--- config.mk ---
export PLATFORM = asap7
export DESIGN_NAME = dmem_responder
export DESIGN_NICKNAME = d
export VERILOG_FILES = /design/src/rtl/cpu_pkg.sv /design/src/rtl/dmem_array.sv /design/src/rtl/dmem_responder.sv
export SDC_FILE = /design/constraint.sdc
export NUM_CORES = 2
export LEC_CHECK = 0
export BUFFER_PORTS_ARGS = -buffer_cell BUFx4_ASAP7_75t_R
export CORE_MARGIN = 1
export CORE_UTILIZATION = 35
export CORNER = TC
export DETAILED_ROUTE_END_ITERATION = 8
export PLACE_DENSITY = 0.57
export SLEW_MARGIN = 20
export SYNTH_ARGS = -nofsm -noshare
export SYNTH_HDL_FRONTEND = slang
export SYNTH_SLANG_ARGS = --single-unit
--- constraint.sdc ---
# times in ps, capacitances in fF
create_clock -name CLK -period 520 [get_ports CLK]
set_input_delay 52 -clock CLK [delete_from_list [all_inputs] [get_ports CLK]]
set_output_delay 52 -clock CLK [all_outputs]
set_load 1 [all_outputs]
--- src/rtl/cpu_pkg.sv ---
// cpu_pkg: shared cpu opcodes, data width and the dmem responder state encoding.
package cpu_pkg;
  localparam int DATA_W = 16;
  localparam logic [4:0] OP_ADD = 5'b00000;
  localparam logic [4:0] OP_SUB = 5'b00001;
  localparam logic [4:0] OP_AND = 5'b00010;
  localparam logic [4:0] OP_OR  = 5'b00011;
  localparam logic [4:0] OP_XOR = 5'b00100;
  localparam logic [4:0] OP_STW = 5'b10010;
  localparam logic [4:0] OP_LDW = 5'b10011;
  typedef enum logic [1:0] {ST_IDLE, ST_ACCESS, ST_RESP} dmem_state_t;
endpackage

--- src/rtl/dmem_array.sv ---
// dmem_array: single-port word array, synchronous write, asynchronous read; contents are never reset.
module dmem_array import cpu_pkg::*; #(
  parameter int ADDR_W = 8
) (
  input  logic              CLK,
  input  logic              we,
  input  logic [ADDR_W-1:0] addr,
  input  logic [DATA_W-1:0] wdata,
  output logic [DATA_W-1:0] rdata
);
  logic [DATA_W-1:0] mem [2**ADDR_W];
  always_ff @(posedge CLK)
    if (we) mem[addr] <= wdata;
  assign rdata = mem[addr];
endmodule

--- src/rtl/dmem_responder.sv ---
// dmem_responder: valid/ready load/store responder with programmable wait states.
// Define DMEM_MMIO_EN to map the top word address onto the mmio_out register.
module dmem_responder import cpu_pkg::*; #(
  parameter int ADDR_W      = 8,
  parameter int WAIT_CYCLES = 1
) (
  input  logic              CLK,
  input  logic              reset,
  input  logic              req_valid,
  output logic              req_ready,
  input  logic [4:0]        req_op,
  input  logic [ADDR_W-1:0] req_addr,
  input  logic [DATA_W-1:0] req_wdata,
  output logic              rsp_valid,
  input  logic              rsp_ready,
  output logic [DATA_W-1:0] rsp_rdata,
  output logic              rsp_err,
  output logic [DATA_W-1:0] mmio_out
);
  localparam logic [3:0] WC = 4'(WAIT_CYCLES);
  dmem_state_t state, state_n;
  logic [3:0] cnt, cnt_n;
  logic [4:0] op;
  logic [ADDR_W-1:0] addr;
  logic [DATA_W-1:0] wdata, mem_rdata, ld_data;
  logic accept, done, fire, is_st, is_ld, mmio_hit, we;
  assign req_ready = state == ST_IDLE;
  assign rsp_valid = state == ST_RESP;
  assign accept = req_valid && req_ready;
  assign done = state == ST_ACCESS && cnt == 4'd0;
  assign fire = rsp_valid && rsp_ready;
  assign is_st = op == OP_STW;
  assign is_ld = op == OP_LDW;
  assign we = done && is_st && !mmio_hit;
`ifdef DMEM_MMIO_EN
  logic [DATA_W-1:0] mmio_q;
  assign mmio_hit = addr == {ADDR_W{1'b1}};
  assign ld_data = mmio_hit ? mmio_q : mem_rdata;
  assign mmio_out = mmio_q;
  always_ff @(posedge CLK or negedge reset)
    if (!reset) mmio_q <= '0;
    else if (done && is_st && mmio_hit) mmio_q <= wdata;
`else
  assign mmio_hit = 1'b0;
  assign ld_data = mem_rdata;
  assign mmio_out = '0;
`endif
  always_comb begin
    state_n = accept ? ST_ACCESS : done ? ST_RESP : fire ? ST_IDLE : state;
    cnt_n = accept ? WC : (state == ST_ACCESS && cnt != 4'd0) ? cnt - 4'd1 : cnt;
  end
  always_ff @(posedge CLK or negedge reset)
    if (!reset) begin
      state <= ST_IDLE;
      cnt <= '0;
    end else begin
      state <= state_n;
      cnt <= cnt_n;
    end
  // request fields only matter once accepted, so they need no reset
  always_ff @(posedge CLK)
    if (accept) begin
      op <= req_op;
      addr <= req_addr;
      wdata <= req_wdata;
    end
  always_ff @(posedge CLK or negedge reset)
    if (!reset) begin
      rsp_rdata <= '0;
      rsp_err <= 1'b0;
    end else if (done) begin
      rsp_rdata <= is_ld ? ld_data : '0;
      rsp_err <= !(is_st || is_ld);
    end else if (fire) begin
      rsp_rdata <= '0;
      rsp_err <= 1'b0;
    end
  dmem_array #(.ADDR_W(ADDR_W)) u_array (
    .CLK(CLK),
    .we(we),
    .addr(addr),
    .wdata(wdata),
    .rdata(mem_rdata)
  );
endmodule
==> run summary <==
Worst-path clk slew: 17 ps
crit path cell chain: BUFx3 -> BUFx6f -> BUFx6f -> BUFx6f -> OR2x2 -> OA211x2 -> AOI211x1 -> OA33x2 -> AO32x1 -> OR4x2 -> AND3x4 -> AO32x1
Vias: 210696
Area Overhead vs Synth: 6.189%
initial core utilization: 35.11%
post-synthesis register bit count: 4156
R2R Setup Slk: -30 ps
die width: 92.68 um
Final setup viols: 16
worst-case clock buffer depth: 4
largest net degree at the start of global routing: 92
CP most frequent cell: BUFx6f
CTS root buf: BUFx24
fin area: 3056 sq um
fin crit share: 105.8%
Slew @ Worst Pin: 254.7 ps
Reg-to-Reg End: rsp_rdata[1]
Buf/Inv on CP: 4
routed len/inst: 4.039 um
setup_tns: -257.1 ps
CP Launch Type: flip-flop
TritonRoute pass-1 iters: 5
kind of critical path: reg2reg
first-pass GRT wire length: 125.1 mm
DP Wirelength: 61.21 mm
Slew Viols, Final: 0
GRT overflow: 0
Hold Path Depth: 9
status: finished with violations
nets@finish: 21409
core area: 8196 sq um
power density over the cells: 10810 nW/um^2
leak pwr: 3235 nW
synthesized area: 2878 sq um
largest stage delay on the critical path: 75 ps
final wirelength: 91.86 mm
I/O pins: 68
CP Capture Type: flip-flop
Buffers on Ports: 51
worst vdd ir: 6.317 mV
Critical Path RT: 657 ps
ANT nets after route: 0
CTS buffer count: 229
drt via density: 9.265
Placer Congestion: 0.5984
top cell type by total area after synthesis: DFFHQNx1
share of layout cells above drive strength 1: 33.69%
WP data arrival: 687 ps
top-area cell type share of the netlist area: 41.88%
RSZ-0062 raised after global routing: yes
worst hold start: req_wdata[9]
area of the die: 8589 sq um
Worst-Skew Late Latency: 159 ps
CTS tree: done
DR DRC count: 0
R2R depth: 12
Final Hold Viols: 0
worst setup margin: -30.10 ps
vias in the first global route: 172934
Period minus WS final: 550.1 ps
placed instance area: 2897 sq um
Max Cap Viol: 0
Max Fclk: 1818 MHz
Top delay family on crit path: compound AO/OA/AOI/OAI gates
site row count: 335
slew margin rel.: 20.40%
hold worst-path end: wdata[9]
Final Util: 37.29%
sequential cell area fraction in the yosys report: 42.18%
die height: 92.68 um
clk_skew: 18.53 ps
slowest stage cell, crit path: DFFHQNx3
H-Tree Depth: 4
Yosys cell types: 41
warnings from Yosys: 1
Iteration-0 DRC Markers: 4580
CTS Sinks: 4156
Syn Area/Cell: 0.1325 sq um
cells after synthesis: 21724
gr usage total: 12.20%
failing checks: setup timing
Synth area leaders: DFFHQNx1 42%, AOI21x1 9.5%, NAND2x1 9.0%
antenna diode count: 0
worst-path maximum fanout: 19
worst hold path class: in2reg
==> power breakdown <==
part           switching [mW]  internal, mW  total [mW]  leakage [nW]
Clock                    3.58          5.38        8.96           205
Sequential              0.336          9.71        10.0           887
Combinational            9.04          4.99        14.0          2140
Total                    13.0          20.1        33.0          3240
==> state kept, by name, summed over array words and instances (netlist names), named ones only <==
signal and flops:
u_array.mem 4096, rsp_rdata 16, wdata 16, addr 8
op 5, cnt 4, state 2, rsp_err 1
==> worst reg2reg max path: cells and delay by family, from the launching register on <==
kind,cells,stage delay [ps]
AOI/OAI and AO/OA,5,168
buffers and inverters,4,168
and+or+nand+nor,3,124
DFF,1,75
==> stage by stage <==
stage	power, mW	setup WS, ps	cells	hold WS [ps]
floorplan	19.55	117.9	21761	30.84
global placement	23.84	-24.56	22047	51.48
detailed placement	23.85	-22.52	22052	52.04
CTS	32.67	0.1419	22713	0.1746
global route	33.57	-16.73	22741	28.61
finish	33.03	-30.10	22741	45.87
==> how the worst max path moves through the flow <==
stage | startpoint | end | cells past startpoint
6_report | flip-flop | rsp_rdata[1] | 12
5_1_grt | flip-flop | rsp_rdata[14] | 12
4_1_cts | flip-flop | rsp_rdata[5] | 12
3_5_place_dp | flip-flop | rsp_rdata[14] | 11
3_3_place_gp | flip-flop | rsp_rdata[14] | 11
2_1_floorplan | cnt[1] | u_array.mem[66][10] | 11
==> cells in the mapped netlist (all sizes together) <==
library cell,number
NAND3,1
DFFHQN,4133
AND2,1323
TIEHI,1
OA33,103
OA22,9
OA222,3
AO32,30
OAI21,173
DFFASRHQN,23
NOR2,52
AO22,5
TIELO,1
AO221,82
AO211,2
AOI211,364
AO21,813
OR3,77
INV,979
AO222,1
OAI22,71
OA211,1323
AND4,6
BUF,2227
AO33,8
OR4,249
OR5,3
OR2,502
OA221,26
OA21,1852
NAND2,2977
AOI21,2340
AND3,1963
AOI221,2
==> cell families (layout without fill, tap and decap cells) <==
group | count (synthesis) | after routing | share of synthesized area (%)
AOI/OAI and AO/OA | 7207 | 7207 | 28.59
buffers and inverters | 3206 | 3011 | 7.270
DFF | 4156 | 4156 | 42.18
other | 2 | 39 | 0.003040
and+or+nand+nor | 7153 | 7153 | 21.95
==> what timing repair did <==
action,CTS,global route
endpoints found under the hold margin,83,0
resized for setup,15,80
endpoints found under the setup margin,13,27
hold buffers,225,0
gates cloned,0,9
pin swaps,2,28
setup buffers,15,12
==> layer usage <==
metal,GRT usage (%),routed length (um),up-vias,part of all wire [%]
M3,24.95,44380,13680,48
M2,29.34,35270,122572,38
M7,0.01527,12,-,0.013
M6,0.02148,24,4,0.026
M5,1.399,1646,16,1.8
M1,-,-,73583,-
M4,3.517,10520,841,11
==> area by class of cell <==
cell class / count / area (sq um)
multi-input combinational: 14360 / 1455
clock inverter: 43 / 6.269
clock buffer: 378 / 125.4
tap: 1175 / 34.26
fill: 37199 / 5140
tie: 39 / 1.706
inverter: 979 / 43.78
timing repair buffer: 1611 / 174.7
sequential: 4156 / 1215
==> placed cells by master (no fill, tap or decap), types with 100 or more instances in the layout <==
cell type,n
AOI211x1,364
OR2x2,502
AOI21x1,2340
AND3x1,1952
NAND2x1,2951
AO21x1,807
INVx1,966
BUFx2,252
BUFx6f,384
OA211x2,1323
BUFx24,247
OAI21x1,173
OA21x2,1852
OA33x2,103
OR4x1,248
BUFx3,848
AND2x2,1313
DFFHQNx1,4111
BUFx10,100
No activity file was read; power rests on OpenSTA's default activity.
